[config.mk]
export PLATFORM = ihp-sg13g2
export DESIGN_NAME = fetch_unit_flat
export DESIGN_NICKNAME = d
export VERILOG_FILES = /design/src/rtl/fetch_unit_pkg.sv /design/src/rtl/fetch_unit_if.sv /design/src/rtl/fetch_unit_fifo.sv /design/src/rtl/fetch_unit.sv /design/src/flat_wrapper.sv
export SDC_FILE = /design/constraint.sdc
export NUM_CORES = 1
export LEC_CHECK = 0
export BUFFER_PORTS_ARGS = -buffer_cell sg13g2_buf_2
export CORE_MARGIN = 20
export CORE_UTILIZATION = 30
export CTS_BUF_LIST = sg13g2_buf_8
export DETAILED_ROUTE_END_ITERATION = 16
export GPL_TIMING_DRIVEN = 0
export SYNTH_ARGS = -nofsm -noshare
export SYNTH_HDL_FRONTEND = slang
export SYNTH_SLANG_ARGS = --single-unit
[constraint.sdc]
create_clock -name sysclk -period 3.5 [get_ports sysclk]
set_input_delay 0.35 -clock sysclk [delete_from_list [all_inputs] [get_ports sysclk]]
set_output_delay 0.35 -clock sysclk [all_outputs]
set_load 0.01 [all_outputs]
[src/rtl/fetch_unit_pkg.sv]
// Core-wide constants shared by the core top and the fetch front-end:
// instruction width, default boot address and the canonical NOP.
package rv_defs;

  localparam int          INSTR_WIDTH      = 32;
  localparam logic [31:0] RESET_PC_DEFAULT = 32'h0000_0000;
  localparam logic [31:0] NOP_INSTR        = 32'h0000_0013;

endpackage

[src/rtl/fetch_unit_if.sv]
// Fetch front-end bus bundle: redirect input, instruction-memory request and
// response channels, and the decode-side instruction handshake.
interface fetch_unit_if import rv_defs::*; #(
  parameter int PC_WIDTH    = 16,
  parameter int INSTR_WIDTH = rv_defs::INSTR_WIDTH
);

  logic                   redirect_valid;
  logic [PC_WIDTH-1:0]    redirect_pc;
  logic                   imem_req_valid;
  logic                   imem_req_ready;
  logic [PC_WIDTH-1:0]    imem_req_addr;
  logic                   imem_rsp_valid;
  logic [INSTR_WIDTH-1:0] imem_rsp_data;
  logic                   instr_valid;
  logic                   instr_ready;
  logic [INSTR_WIDTH-1:0] instr;
  logic [PC_WIDTH-1:0]    instr_pc;
  logic [PC_WIDTH-1:0]    instr_pc_plus4;

  modport master (
    input  redirect_valid, redirect_pc,
    output imem_req_valid, imem_req_addr,
    input  imem_req_ready,
    input  imem_rsp_valid, imem_rsp_data,
    output instr_valid, instr, instr_pc, instr_pc_plus4,
    input  instr_ready
  );

  modport slave (
    output redirect_valid, redirect_pc,
    input  imem_req_valid, imem_req_addr,
    output imem_req_ready,
    output imem_rsp_valid, imem_rsp_data,
    input  instr_valid, instr, instr_pc, instr_pc_plus4,
    output instr_ready
  );

endinterface

[src/rtl/fetch_unit_fifo.sv]
// Synchronous circular FIFO with flush; flush beats push and pop, and the
// head is read from registered storage (no write-to-head bypass).
module fetch_fifo #(
  parameter  int WIDTH = 8,
  parameter  int DEPTH = 4,
  localparam int AW    = (DEPTH > 1) ? $clog2(DEPTH) : 1,
  localparam int CW    = $clog2(DEPTH + 1)
) (
  input  logic             clk_i,
  input  logic             rst_ni,
  input  logic             push_i,
  input  logic             pop_i,
  input  logic             flush_i,
  input  logic [WIDTH-1:0] din_i,
  output logic [CW-1:0]    count_o,
  output logic [WIDTH-1:0] head_o
);

  logic [WIDTH-1:0] mem_q [2**AW];
  logic [AW-1:0]    rd_ptr_q, rd_ptr_d;
  logic [AW-1:0]    wr_ptr_q, wr_ptr_d;
  logic [CW-1:0]    count_q, count_d;

  // Pointers wrap at DEPTH, so non-power-of-two depths work too.
  function automatic logic [AW-1:0] ptr_inc(input logic [AW-1:0] p);
    if (p == AW'(DEPTH - 1)) return '0;
    return p + AW'(1);
  endfunction

  always_comb begin
    rd_ptr_d = rd_ptr_q;
    wr_ptr_d = wr_ptr_q;
    count_d  = count_q;
    if (flush_i) begin
      rd_ptr_d = '0;
      wr_ptr_d = '0;
      count_d  = '0;
    end else begin
      if (push_i) wr_ptr_d = ptr_inc(wr_ptr_q);
      if (pop_i)  rd_ptr_d = ptr_inc(rd_ptr_q);
      case ({push_i, pop_i})
        2'b10:   count_d = count_q + CW'(1);
        2'b01:   count_d = count_q - CW'(1);
        default: count_d = count_q;
      endcase
    end
  end

  always_ff @(posedge clk_i) begin
    if (!rst_ni) begin
      rd_ptr_q <= '0;
      wr_ptr_q <= '0;
      count_q  <= '0;
    end else begin
      rd_ptr_q <= rd_ptr_d;
      wr_ptr_q <= wr_ptr_d;
      count_q  <= count_d;
    end
  end

  always_ff @(posedge clk_i) begin
    if (push_i && !flush_i) mem_q[wr_ptr_q] <= din_i;
  end

  assign count_o = count_q;
  assign head_o  = mem_q[rd_ptr_q];

endmodule

[src/rtl/fetch_unit.sv]
// Decoupled instruction fetch: owns the fetch PC, issues credit-limited
// memory requests, pairs in-order responses with their PCs and buffers them.
module fetch_unit import rv_defs::*; #(
  parameter int                  PC_WIDTH        = 16,
  parameter int                  INSTR_WIDTH     = rv_defs::INSTR_WIDTH,
  parameter int                  FIFO_DEPTH      = 4,
  parameter int                  MAX_OUTSTANDING = 2,
  parameter logic [PC_WIDTH-1:0] RESET_PC        = PC_WIDTH'(rv_defs::RESET_PC_DEFAULT)
) (
  input logic          sysclk,
  input logic          rst,
  fetch_unit_if.master bus
);

  localparam int OW  = $clog2(MAX_OUTSTANDING + 1);
  localparam int FCW = $clog2(FIFO_DEPTH + 1);
  localparam int EW  = PC_WIDTH + INSTR_WIDTH;

  logic                active_q;
  logic [PC_WIDTH-1:0] fetch_pc_q, fetch_pc_d;
  logic [OW-1:0]       outstanding_q, outstanding_d;
  logic [OW-1:0]       discard_q, discard_d;

  logic                req_valid, req_fire;
  logic                rsp_acc, rsp_keep, pop;
  logic [FCW-1:0]      fifo_count;
  logic [EW-1:0]       fifo_head;
  logic [OW-1:0]       pcq_count;
  logic [PC_WIDTH-1:0] rsp_pc, head_pc;
  int                  credits;

  // Non-stale in-flight requests each hold a FIFO slot, so pushes never overflow.
  always_comb begin
    credits   = int'(outstanding_q) - int'(discard_q) + int'(fifo_count);
    req_valid = active_q && (int'(outstanding_q) < MAX_OUTSTANDING)
                && (credits < FIFO_DEPTH);
  end

  assign req_fire = req_valid && bus.imem_req_ready;
  assign rsp_acc  = bus.imem_rsp_valid && (outstanding_q != '0);
  assign rsp_keep = rsp_acc && (discard_q == '0) && !bus.redirect_valid;
  assign pop      = (fifo_count != '0) && bus.instr_ready;

  always_comb begin
    fetch_pc_d    = fetch_pc_q;
    outstanding_d = outstanding_q + OW'(req_fire) - OW'(rsp_acc);
    discard_d     = discard_q;
    if (bus.redirect_valid) begin
      fetch_pc_d = bus.redirect_pc & ~PC_WIDTH'(3);
      discard_d  = outstanding_q + OW'(req_fire) - OW'(rsp_acc);
    end else begin
      if (req_fire) fetch_pc_d = fetch_pc_q + PC_WIDTH'(4);
      if (rsp_acc && (discard_q != '0)) discard_d = discard_q - OW'(1);
    end
  end

  // Register stage: the request side is gated one cycle behind reset so that
  // imem_req_valid never depends combinationally on an input.
  always_ff @(posedge sysclk) begin
    if (!rst) begin
      active_q      <= 1'b0;
      fetch_pc_q    <= RESET_PC;
      outstanding_q <= '0;
      discard_q     <= '0;
    end else begin
      active_q      <= 1'b1;
      fetch_pc_q    <= fetch_pc_d;
      outstanding_q <= outstanding_d;
      discard_q     <= discard_d;
    end
  end

  fetch_fifo #(.WIDTH(PC_WIDTH), .DEPTH(MAX_OUTSTANDING)) u_pc_queue (
    .clk_i   (sysclk),
    .rst_ni  (rst),
    .push_i  (req_fire),
    .pop_i   (rsp_acc),
    .flush_i (1'b0),
    .din_i   (fetch_pc_q),
    .count_o (pcq_count),
    .head_o  (rsp_pc)
  );

  fetch_fifo #(.WIDTH(EW), .DEPTH(FIFO_DEPTH)) u_prefetch (
    .clk_i   (sysclk),
    .rst_ni  (rst),
    .push_i  (rsp_keep),
    .pop_i   (pop),
    .flush_i (bus.redirect_valid),
    .din_i   ({rsp_pc, bus.imem_rsp_data}),
    .count_o (fifo_count),
    .head_o  (fifo_head)
  );

  assign head_pc            = fifo_head[EW-1:INSTR_WIDTH];
  assign bus.imem_req_valid = req_valid;
  assign bus.imem_req_addr  = fetch_pc_q;
  assign bus.instr_valid    = (fifo_count != '0);
  assign bus.instr          = (fifo_count != '0) ? fifo_head[INSTR_WIDTH-1:0]
                                                 : INSTR_WIDTH'(NOP_INSTR);
  assign bus.instr_pc       = head_pc;
  assign bus.instr_pc_plus4 = head_pc + PC_WIDTH'(4);

  a_rsp_has_request: assert property (@(posedge sysclk) disable iff (!rst)
    bus.imem_rsp_valid |-> (outstanding_q != '0));
  a_pc_queue_tracks: assert property (@(posedge sysclk) disable iff (!rst)
    pcq_count == outstanding_q);

endmodule

[src/flat_wrapper.sv]
// flat-port wrapper written by rule: the top's interface ports become plain ports
module fetch_unit_flat import rv_defs::*;
#(
  parameter int                  PC_WIDTH        = 16,
  parameter int                  INSTR_WIDTH     = rv_defs::INSTR_WIDTH,
  parameter int                  FIFO_DEPTH      = 4,
  parameter int                  MAX_OUTSTANDING = 2,
  parameter logic [PC_WIDTH-1:0] RESET_PC        = PC_WIDTH'(rv_defs::RESET_PC_DEFAULT)
)
  (sysclk, rst, bus_redirect_valid, bus_redirect_pc, bus_imem_req_valid, bus_imem_req_addr, bus_imem_req_ready, bus_imem_rsp_valid, bus_imem_rsp_data, bus_instr_valid, bus_instr, bus_instr_pc, bus_instr_pc_plus4, bus_instr_ready);
  fetch_unit_if #(.PC_WIDTH(PC_WIDTH), .INSTR_WIDTH(INSTR_WIDTH)) bus_i ();
  input logic sysclk;
  input logic rst;
  input wire logic [$bits(bus_i.redirect_valid)-1:0] bus_redirect_valid;
  input wire logic [$bits(bus_i.redirect_pc)-1:0] bus_redirect_pc;
  output wire logic [$bits(bus_i.imem_req_valid)-1:0] bus_imem_req_valid;
  output wire logic [$bits(bus_i.imem_req_addr)-1:0] bus_imem_req_addr;
  input wire logic [$bits(bus_i.imem_req_ready)-1:0] bus_imem_req_ready;
  input wire logic [$bits(bus_i.imem_rsp_valid)-1:0] bus_imem_rsp_valid;
  input wire logic [$bits(bus_i.imem_rsp_data)-1:0] bus_imem_rsp_data;
  output wire logic [$bits(bus_i.instr_valid)-1:0] bus_instr_valid;
  output wire logic [$bits(bus_i.instr)-1:0] bus_instr;
  output wire logic [$bits(bus_i.instr_pc)-1:0] bus_instr_pc;
  output wire logic [$bits(bus_i.instr_pc_plus4)-1:0] bus_instr_pc_plus4;
  input wire logic [$bits(bus_i.instr_ready)-1:0] bus_instr_ready;
  assign bus_i.redirect_valid = bus_redirect_valid;
  assign bus_i.redirect_pc = bus_redirect_pc;
  assign bus_imem_req_valid = bus_i.imem_req_valid;
  assign bus_imem_req_addr = bus_i.imem_req_addr;
  assign bus_i.imem_req_ready = bus_imem_req_ready;
  assign bus_i.imem_rsp_valid = bus_imem_rsp_valid;
  assign bus_i.imem_rsp_data = bus_imem_rsp_data;
  assign bus_instr_valid = bus_i.instr_valid;
  assign bus_instr = bus_i.instr;
  assign bus_instr_pc = bus_i.instr_pc;
  assign bus_instr_pc_plus4 = bus_i.instr_pc_plus4;
  assign bus_i.instr_ready = bus_instr_ready;
  fetch_unit #(.PC_WIDTH(PC_WIDTH), .INSTR_WIDTH(INSTR_WIDTH), .FIFO_DEPTH(FIFO_DEPTH), .MAX_OUTSTANDING(MAX_OUTSTANDING), .RESET_PC(RESET_PC)) u_core (.sysclk(sysclk), .rst(rst), .bus(bus_i));
endmodule
### Word-level counts from Yosys, hierarchy flattened

Memories as Yosys holds them, arrays and structs flattened. A register that Yosys moved wholly into a read port is not among the register bits.
Index checks and enable logic that the tools add are counted.

| operators by class | value |
|---|---|
| add/sub/neg operators | 13 |
| order comparisons | 2 |
| eq/ne operators | 4 |
| mux-type cells | 33 |
| bitwise gates (word level) | 1 |
| reduce and logical (&&, ||, !) cells | 18 |

Operators by type and width:

| cell | count |
|---|---|
| adder 16 x 3 -> 16 bit, second input constant | 2 |
| adder 32 x 4 -> 32 bit | 1 |
| less-than comparator 32 x 4 -> 1 bit, second input constant | 1 |
| 2-to-1 mux 16 bit | 2 |
| 2-to-1 mux 32 bit | 1 |
| 2-to-1 mux 1 bit | 21 |
| 2-to-1 mux 2 bit | 8 |
| nonzero test 2 bit | 5 |
| logical AND 1 bit | 9 |
| == test 2 bit, second input constant | 3 |
| one-hot mux 3 bit (2 select lines) | 1 |
| adder 2 x 1 -> 2 bit, second input constant | 2 |
| adder 3 x 1 -> 3 bit, second input constant | 1 |
| nonzero test 3 bit | 1 |
| subtractor 2 x 2 -> 3 bit | 1 |
| subtractor 3 x 1 -> 3 bit, second input constant | 1 |
| adder 1 bit, second input constant | 2 |
| adder 2 x 1 -> 2 bit | 1 |
| == test 2 x 1 -> 1 bit, second input constant | 1 |
| zero test 2 bit | 1 |
| less-than comparator 2 bit, second input constant | 1 |
| OR reduction 2 bit | 1 |
| subtractor 2 x 1 -> 2 bit | 1 |
| subtractor 2 x 1 -> 2 bit, second input constant | 1 |
| other kinds (2) | 2 |

| storage, ports and cells | value |
|---|---|
| flip-flop bits (word level) | 30 |
| RAM bits | 224 |
| input bits | 54 |
| output and inout port bits | 82 |
| memories | 2 |

Memories:

| memory | depth | width | read ports | clocked after Yosys merged registers in | write ports | RTL line | text |
|---|---|---|---|---|---|---|---|
| u_core.u_prefetch.mem_q | 4 | 48 | 1 | 1 | 1 | fetch_unit_fifo.sv:19 | `logic [WIDTH-1:0] mem_q [2**AW];` |
| u_core.u_pc_queue.mem_q | 2 | 16 | 1 | 1 | 1 | fetch_unit_fifo.sv:19 |  |

### Depth between registers and ports, before layout

Gate-level depths: netlist (run 1).

| logic depth | value |
|---|---|
| word-level depth | 8 |
| mapped depth | 10 |

### Modules after synthesis

Synthesis (run 1) repeated with hierarchy kept, for this count alone.

| unflattened totals | value |
|---|---|
| cell total of the unflattened synthesis | 860 |
| area total of the unflattened synthesis | 22075.7 µm² |

By module, submodules not included:

| module | times used | cells each | area an instance (µm²) |
|---|---|---|---|
| fetch_fifo at u_core.u_prefetch | 1 | 513 | 16070.1 |
| fetch_unit | 1 | 237 | 3044.5 |
| fetch_fifo at u_core.u_pc_queue | 1 | 110 | 2961.1 |

### Worst setup path after synthesis (run 1)

Ideal clock, no wire load.

| timing path | value |
|---|---|
| path type | flip-flop to output port |
| start point | reg (tool-made name) |
| end point | out bus_instr_pc_plus4[13] |
| arrival time | 1234 ps |
| setup slack | 1916 ps |
| stages on the path, launching flop included | 8 |
| cells stage by stage | dfrbpq_1 > buf_16 > mux4_1 > nand3_1 > nor3_2 > and3_2 > nand2_2 > xnor2_1 |

RTL lines:

| what | RTL line | text |
|---|---|---|
| to (decl) | flat_wrapper.sv:24 | `output wire logic [$bits(bus_i.instr_pc_plus4)-1:0] bus_instr_pc_plus4;` |

==> results.cfg, run 1 <==
[status]
outcome = finished, final reports clean

[placement]
place_hpwl_um = 32400
placed_cells = 1313
gp_congestion = 0.540
io_buffers = 127

[clock_network]
postCtsHoldBufs = 0
clk_latency_ps = 280
h-tree-depth = 3
ctsResizeCount = 0
cts_sinks = 243
root_buffer = buf_8
cts.clk_slew.worst_paths_ps = 30
cts_buffers = 40
cts_tree = done
cts_max_path_buffers = 3
postCtsSetupRepairBufs = 0

[worst_setup_path]
crit_required_ps = 3150
path_class = reg -> out
reg2reg_depth = 11
slowest_stage = mux4_1
slowest_delay_ps = 380
cp_max_fo = 8
crit_family = simple AND/OR/NAND/NOR gates
cp_cell_sequence = buf_16 -> buf_1 -> mux4_1 -> nand3_1 -> nor3_2 -> and3_2 -> nand2_2 -> xnor2_1 -> buf_2
cp_data_arrival_time_ps = 2500
crit_path_start_kind = flip-flop
cp_num_buf_inv = 3
crit_path_end_kind = output pin
crit_cells = 9

[run]
cap_violations = 0

[die]
core_sq_um = 68600
die_y_um = 304
rows = 69
n_tap_cell = 0
die_x_um = 304
io_pins = 136
floorplan.die_area_sq_um = 92200
start_util_pct = 30.4

[yosys]
synth_cell_types = 37
syn_avg_cell_area_sq_um = 23.5
synth_seq_area_share_pct = 57.1
ys_ff_latch = 243
synthCells = 888
yosys_most_used_dff = dfrbpq_1
yosys.cell_count.top_type = dfrbpq_1
syn-cell-area_sq_um = 20800
yosys.area.top_type = dfrbpq_1
synth-warning-count = 1
netlist_top_cells_count = 243 x dfrbpq_1, 157 x mux2_1, 88 x a21oi_1
synth_area_leaders = dfrbpq_1 57%, mux2_1 14%, mux4_1 8.4%
synth_top_area_share_pct = 57.1

[drt]
via_count = 7532
dr.first_iter.drc_count = 282
ant_nets = 0
first_pass_iters = 4
wl_metal2_um = 21200
wl_metal3_um = 19500
drc_errors = 0
post_drt_wl_per_cell_um = 30.4
topRoutingLayerUsed = Metal5
routed-wl-metal4_um = 552
vias_per_cell = 5.55
routed_wl_um = 41300

[timing]
max_freq_mhz = 351
hold_viol = 0
clock_skew_ps = 8.71
worst_pin_slew_ps = 454
fin_tns_setup_ps = 0
drv_fanout = 0
setup-violations-final = 0
slew_headroom_pct = 81.9
finalCriticalPeriod_ps = 2850
rsz0062_at_grt = false
min_period_over_period_pct = 81.5
drv_slew = 0

[finish]
antenna_cells = 0
area_delta_synth_final_pct = 20.6
drive_gt1_share_pct = 16.7
final_nets = 1409
fillers = 4225
instances_no_fill = 1356

[hold_path]
whs_path_depth = 1
min_path_type = in -> reg

[global_routing]
grt_pass1_wl_um = 62000
grt_pass1_vias = 8311
overflow = 0
grt_max_degree = 9
antenna_found_initial = 0
groute.usage.overall_pct = 5.85

[pwr]
p_leak_nw = 2850
fin_total_pwr_mw = 6.68
peakVddDrop_mv = 4.23
power_density_nw_per_um2 = 265
-- cell type report --
| class | count | area [sq um] | share of cell area [%] |
|---|---|---|---|
| Tie cell | 249 | 1810 | 7.19 |
| Inverter | 12 | 65.3 | 0.260 |
| Buffer | 75 | 927 | 3.69 |
| Timing Repair Buffer | 178 | 1520 | 6.05 |
| Sequential cell | 243 | 11900 | 47.3 |
| Multi-Input combinational cell | 556 | 7940 | 31.6 |
| Clock inverter | 2 | 16.3 | 0.0649 |
| Clock buffer | 41 | 967 | 3.85 |
-- routing by layer --
layer	up-vias	track usage [%]
Metal3	75	10.1
Metal5	-	0
Metal1	4068	-
Metal4	4	0
Metal2	3385	13.6
-- sequential cells by signal, summed over array words and instances, names as in the netlist, named ones only --
register	cells
u_core.u_prefetch.count_o	3
u_core.u_pc_queue.mem_q	28
u_core.u_pc_queue.wr_ptr_q	1
u_core.u_prefetch.rd_ptr_q	2
u_core.u_prefetch.mem_q	184
u_core.outstanding_q	2
u_core.u_prefetch.wr_ptr_q	2
u_core.active_q	1
u_core.bus.imem_req_addr	14
u_core.discard_q	2
u_core.u_pc_queue.rd_ptr_q	1
-- stage by stage --
| stage | util [%] | worst slack (ps) | instance area [sq um] | hold WS (ps) |
|---|---|---|---|---|
| after floorplan | - | 1920 | 22600 | 281 |
| after CTS | 36.7 | 557 | 25100 | 143 |
| after detailed placement | 35.2 | 866 | 24200 | 294 |
| after global routing | 36.7 | 395 | 25100 | 131 |
| after global placement | 34.7 | 1310 | 23800 | 293 |
| final | 36.7 | 649 | 25100 | 169 |
-- kinds of logic (layout without fill, tap and decap cells) --
| kind of cell | Yosys count | after routing | synth area share (%) |
|---|---|---|---|
| simple gates | 203 | 203 | 8.52 |
| xor+xnor | 33 | 33 | 2.30 |
| mux | 203 | 203 | 22.1 |
| other cells | 2 | 249 | 0.0696 |
| flops | 243 | 243 | 57.1 |
| buf+inv | 87 | 308 | 4.76 |
| compound gates | 117 | 117 | 5.18 |
-- worst paths after layout --
check / startpoint / to / slack [ps]
worst min-delay path: rst / u_core.active_q / 170
worst max-delay path: flip-flop / bus_instr_pc_plus4[13] / 650
worst min register to register: u_core.u_prefetch.mem_q[3][36] / u_core.u_prefetch.mem_q[3][36] / 310
worst max register to register: u_core.u_prefetch.count_o[1] / u_core.u_pc_queue.mem_q[1][14] / 1650
-- report_power, final --
part	total, mW	internal (mW)	switching (mW)
Sequential	4.26	4.16	0.100
Combinational	0.830	0.449	0.381
Clock	1.59	0.868	0.716
Total	6.68	5.48	1.20
-- placed cells by master (no fill, tap or decap), types with 2 or more instances in the layout --
cell type	n
a21oi_1	88
a221oi_1	3
and2_1	31
buf_1	80
buf_16	2
buf_2	146
buf_4	15
buf_8	51
dfrbpq_1	243
inv_1	13
mux2_1	157
mux4_1	46
nand2_1	18
nand2_2	3
nand2b_1	5
nand3_1	7
nand3b_1	6
nand4_1	6
nor2_1	76
nor2b_1	21
nor3_1	14
nor3_2	4
o21ai_1	25
or2_1	4
tiehi	243
tielo	6
xnor2_1	22
xor2_1	11
Note: power is estimated with default switching activity, not from simulation.
==> run 2: changes to the inputs <==
Settings changed: ABC_AREA from default to 1.
Clock period 3.5 ns to 2.8 ns, I/O delays scaled along.
==> run 2 against run 1 <==
Net effect:
- total power rose by 25%
- routed wire length grew 20%
- global-route usage grew 1.0 points
- flip-flop and latch count unchanged
- synthesized cell count grew 47%
- via count up 32%
- sequential power rose by 25%
- worst hold slack worse by 71 ps
- die area is 1.7% higher
- synthesized area up 1.9%
- clock-buffer cell count did not move
- largest power group unchanged
- highest routed layer unchanged
==> results.cfg, run 2 <==
[finish]
area_delta_synth_final_pct = 21.5
antenna_cells = 0
largest_register = u_core.u_prefetch.mem_q
layout_common_cells = 243 x dfrbpq_1, 243 x tiehi, 177 x o21ai_1
largest_reg_flops = 184
finalInstanceArea_sq_um = 25800
regArea_sq_um = 11900
final_nets = 1855
fillers = 4451
multi_input_area_sq_um = 7840
drive_gt1_share_pct = 11.4

[placement]
dpl_cell_area_sq_um = 24800
io_buffers = 126
gp_congestion = 0.535
place_hpwl_um = 39500

[worst_setup_path]
r2r_start = u_core.outstanding_q[0]
reg2reg_depth = 11
cp_num_buf_inv = 12
crit_path_start_kind = flip-flop
cpMostUsedCell = buf_2
r2r-end = u_core.u_prefetch.mem_q[2][31]
path_class = reg -> out
endpoint = bus_instr[24]
slowest_stage = dfrbpq_1
cp_cell_sequence = buf_16 -> buf_16 -> buf_2 -> buf_1 -> buf_2 -> buf_1 -> buf_2 -> buf_2 -> buf_4 -> buf_1 -> buf_2 -> nand2b_1 -> nand3_1 -> a21oi_1 -> buf_2
cp_max_fo = 8
rrSetupSlack_ps = 690
crit_path_end_kind = output pin
slowest_delay_ps = 210
crit_required_ps = 2520
cp_data_arrival_time_ps = 2290
crit_family = buffers and inverters
crit_cells = 15

[pwr]
peakVddDrop_mv = 4.36
p_leak_nw = 2820
p_seq_share_pct = 63.7
internal_power_mw = 6.76
power_density_nw_per_um2 = 324
p_comb_share_pct = 12.8
swShare_pct = 19.2
p_sw_mw = 1.61
p_clk_share_pct = 23.5

[drt]
first_pass_iters = 5
post_drt_wl_per_cell_um = 27.5
routed_wl_um = 49600
via_count = 9953
drc_errors = 0
vias_per_cell = 5.53
dr.first_iter.drc_count = 416
ant_nets = 0

[global_routing]
grt_pass1_vias = 10300
grt_pass1_wl_um = 73900
grt_max_degree = 9
groute.usage.overall_pct = 6.85
overflow = 0
antenna_found_initial = 0

[yosys]
synth_xor_area_share_pct = 0.956
yosys.cell_count.top_type = dfrbpq_1
synthCells = 1301
yosys_most_used_dff = dfrbpq_1
synth_area_leaders = dfrbpq_1 56%, o21ai_1 7.6%, a21oi_1 6.8%
synth_seq_area_share_pct = 56.0
synth-warning-count = 1
netlist_top_cells_count = 243 x dfrbpq_1, 178 x nand2_1, 177 x o21ai_1
synth_comb_area_leader = compound AO/OA/AOI/OAI gates
syn_avg_cell_area_sq_um = 16.3
syn-cell-area_sq_um = 21300
synthSimpleGateAreaFrac_pct = 15.5
synth_cell_types = 31
synth_mux_area_share_pct = 4.87
synth_compound_area_share_pct = 15.6
synth_top_area_share_pct = 56.0
ys_ff_latch = 243
yosys.area.top_type = dfrbpq_1

[clock_network]
cts.clk_slew.worst_paths_ps = 30
root_buffer = buf_8
cts_buffers = 40
h-tree-depth = 3
clk_latency_ps = 280
cts_tree = done
cts_sinks = 243
cts_max_path_buffers = 3

[die]
die_y_um = 306
start_util_pct = 30.6
n_tap_cell = 0
die_x_um = 306
rows = 69
core_sq_um = 69400
io_pins = 136
floorplan.die_area_sq_um = 93700

[timing]
worst_pin_slew_ps = 338
hold_viol = 0
drv_slew = 0
clock_skew_ps = 9.02
drv_fanout = 0
max_freq_mhz = 390
finalCriticalPeriod_ps = 2570
slew_headroom_pct = 86.5
fin_tns_setup_ps = 0
setup-violations-final = 0
min_period_over_period_pct = 91.6

[run]
cap_violations = 0

[hold_path]
whs_path_depth = 1
min_path_type = in -> reg

[status]
outcome = finished, final reports clean
[run 2: cell families (layout without fill, tap and decap cells)]
group                  count (synthesis)  count (layout)
AND/OR/NAND/NOR                      408             408
XOR/XNOR                              14              14
multiplexers                          57              57
AO/OA/AOI/OAI                        359             359
buffers and inverters                218             471
flip-flops                           243             243
other                                  2             249
[run 2: power by group through the flow]
| stage | combinational, mW | clock (mW) | sequential [mW] |
|---|---|---|---|
| floorplan | 0.697 | 0 | 5.34 |
| global placement | 1.04 | 0 | 5.36 |
| global route | 1.22 | 2.13 | 5.35 |
| CTS | 1.08 | 2.00 | 5.33 |
| detailed placement | 1.07 | 0 | 5.37 |
| finish | 1.07 | 1.97 | 5.33 |
[run 2: through the flow]
| step | cells | power [mW] | worst slack, ps | utilization [%] | hold slack (ps) |
|---|---|---|---|---|---|
| detailed placement | 1752 | 6.45 | 15.4 | 35.7 | 280 |
| floorplan | 1548 | 6.03 | 1030 | - | 263 |
| global route | 1801 | 8.70 | -7.91 | 37.2 | 48.7 |
| CTS | 1796 | 8.40 | -17.5 | 37.2 | 61.8 |
| finish | 1801 | 8.37 | 234 | 37.2 | 97.9 |
| global placement | 1674 | 6.40 | 259 | 34.9 | 275 |
[run 2: final cells by class]
cell class | count | area share (%)
clock buffer | 41 | 3.74
clock inverter | 1 | 0.0421
multi-input combinational | 838 | 30.4
inverter | 124 | 2.68
timing repair buffer | 211 | 6.96
buffer | 94 | 3.14
tie | 249 | 7.00
sequential | 243 | 46.1
[run 2: what timing repair did]
item                                    CTS  global route
pin swaps                                 0             4
endpoints found under the setup margin   29            25
endpoints found under the hold margin     0             0
resized for setup                         8            10
setup buffers                             2             5
cloned                                    0             0
hold buffers                              0             0
[run 2: worst min-delay path by stage]
stage | startpoint | end | slack (ps)
2_1_floorplan | u_core.u_pc_queue.rd_ptr_q | flip-flop | 260
3_3_place_gp | u_core.u_pc_queue.rd_ptr_q | u_core.u_pc_queue.rd_ptr_q | 270
3_5_place_dp | u_core.u_prefetch.mem_q[1][24] | u_core.u_prefetch.mem_q[1][24] | 280
4_1_cts | rst | u_core.active_q | 60
5_1_grt | rst | u_core.active_q | 50
6_report | rst | u_core.active_q | 100
[run 2: per-layer routing]
layer | up-vias | wire [um] | global-route usage [%]
Metal5 | - | 48 | 0
Metal1 | 5229 | - | -
Metal4 | 4 | 1840 | 0.256
Metal2 | 4513 | 24800 | 16.1
Metal3 | 207 | 22900 | 11.6
==> run 3: changes to the inputs <==
Settings changed: SYNTH_HIERARCHICAL from default to 1.
==> run 3 against run 2 <==
Net effect:
- the flow now finishes with violations (negative setup slack)
- routed wire length rose by 12%
- worst setup slack got worse by 330 ps
- clock skew rose by 2.8 ps
- synthesized cell count rose by 5.2%
- clock power rose by 15%
- sequential power rose by 0.8%
- clock-buffer cell count rose by 8
- cell count rose by 10%
- design area rose by 10%
- register-to-register slack improved by 40 ps
==> results.cfg, run 3 <==
[die]
core_sq_um = 73200
n_tap_cell = 0
floorplan.die_area_sq_um = 97900
die_x_um = 313
die_y_um = 313
rows = 71
start_util_pct = 30.5
io_pins = 136

[yosys]
syn_avg_cell_area_sq_um = 16.3
syn-cell-area_sq_um = 22300
synth-warning-count = 6
synthCells = 1369

[run]
cap_violations = 0

[finish]
largest_register = u_core/u_prefetch/mem_q
drive_gt1_share_pct = 15.5
largest_reg_flops = 192
final_nets = 2030
area_delta_synth_final_pct = 27.3
layout_commonest_cell = nand2_1
final_util_pct = 38.9
antenna_cells = 0
instances_no_fill = 1984
layout_common_cells = 355 x nand2_1, 255 x tiehi, 254 x dfrbpq_1

[status]
violations = negative setup slack
outcome = finished, violations left

[timing]
drv_fanout = 0
max_freq_mhz = 345
finalCriticalPeriod_ps = 2900
clock_skew_ps = 11.8
hold_viol = 0
fin_ws_ps = -97.6
drv_slew = 0
worst_pin_slew_ps = 524
rsz0062_at_grt = true
setup-violations-final = 2
slew_headroom_pct = 79.1
min_period_over_period_pct = 103
holdWs_ps = 156

[global_routing]
metal2_usage_pct = 18.2
grt_max_degree = 9
busiest_layer = Metal2
groute.usage.overall_pct = 7.41
antenna_found_initial = 0
grt_pass1_wl_um = 83800
use_metal3_pct = 11.7
grt_pass1_vias = 11600
overflow = 0
use_metal4_pct = 0.413

[drt]
dr.first_iter.drc_count = 571
drc_errors = 0
ant_nets = 0
wl_metal2_um = 29000
routed_wl_um = 55700
wl_metal3_um = 24300
routed-wl-metal4_um = 2440
post_drt_wl_per_cell_um = 28.1
vias_per_cell = 5.62
via_count = 11100
first_pass_iters = 5

[worst_setup_path]
crit_required_ps = 2520
crit_path_start_kind = flip-flop
r2r-end = u_core/u_prefetch/mem_q[0][46]
path_class = reg -> out
r2r_start = u_core/discard_q[1]
rrSetupSlack_ps = 730
cp_data_arrival_time_ps = 2620
crit_path_end_kind = output pin
reg2reg_depth = 12
cp_max_fo = 5

[clock_network]
cts.clk_slew.worst_paths_ps = 30
clk_latency_ps = 290
cts_sinks = 255
postCtsHoldBufs = 0
root_buffer = buf_8
cts_tree = done
h-tree-depth = 3
cts_buffers = 42
cts_max_path_buffers = 3

[placement]
placed_cells = 1841
io_buffers = 131
gp_congestion = 0.523
place_hpwl_um = 42200

[hold_path]
whs_path_depth = 1
min-delay-start = rst
holdPathEnd = u_core/active_q
min_path_type = in -> reg

[pwr]
p_leak_nw = 2920
power_density_nw_per_um2 = 297
peakVddDrop_mv = 13.1
==> run 3: critical path: stages (launching register included) <==
cell and delay, ps:
dfrbpq_2 240, buf_8 100, buf_16 70, buf_16 60, buf_16 60, a21oi_2 20, a22oi_1 170, buf_2 130
nand2_2 80, nor2b_2 150, nand2_2 90, nor2b_2 80, nand2_2 70, nor2b_2 100, nand2_2 140, nor2b_2 80
nand3_1 90, buf_4 130, nor2b_2 140, nand2_2 90, xnor2_1 110, buf_2 100
==> run 3: power breakdown <==
part	internal (mW)	switching, mW	total, mW
clock network	1.30	0.969	2.27
registers	5.28	0.0923	5.37
logic	0.369	0.442	0.811
==> run 3: how the worst max path moves through the flow <==
stage / slack, ps / end
floorplan: 580 / bus_instr_pc_plus4[15]
global placement: -780 / bus_instr_pc_plus4[15]
detailed placement: -1240 / bus_instr_pc_plus4[15]
CTS: -100 / bus_instr_pc_plus4[15]
global route: -290 / bus_instr_pc_plus4[15]
finish: -100 / bus_instr_pc_plus4[15]
==> run 3: final cells by class <==
class,instances,area (sq um)
plain buffers,94,1460
clock buffers,49,1160
clock inverters,3,30.8
fillers,4661,44700
inverters,99,562
multi-input cells,915,8100
flip-flops and latches,255,12500
tie cells,261,1890
repair buffers,308,2750
==> run 3: through the flow <==
step	setup slack [ps]	setup TNS (ps)	total power, mW	instance area (sq um)
2_1_floorplan	576	0	5.87	24200
3_3_place_gp	-781	-2470	6.13	25400
3_5_place_dp	-1240	-5220	6.16	26000
4_1_cts	-101	-317	8.46	28400
5_1_grt	-294	-744	8.72	28400
6_report	-97.6	-152	8.45	28400
==> run 3: what timing repair did <==
item / CTS / global route
pin swaps: 4 / 6
endpoints found under the setup margin: 9 / 10
resized for setup: 65 / 20
setup buffers: 98 / 30
==> run 3: routing by layer <==
| metal | part of all wire (%) | vias to the layer above |
|---|---|---|
| Metal1 | - | 5700 |
| Metal5 | 0.032 | - |
| Metal3 | 44 | 312 |
| Metal2 | 52 | 5130 |
| Metal4 | 4.4 | 4 |
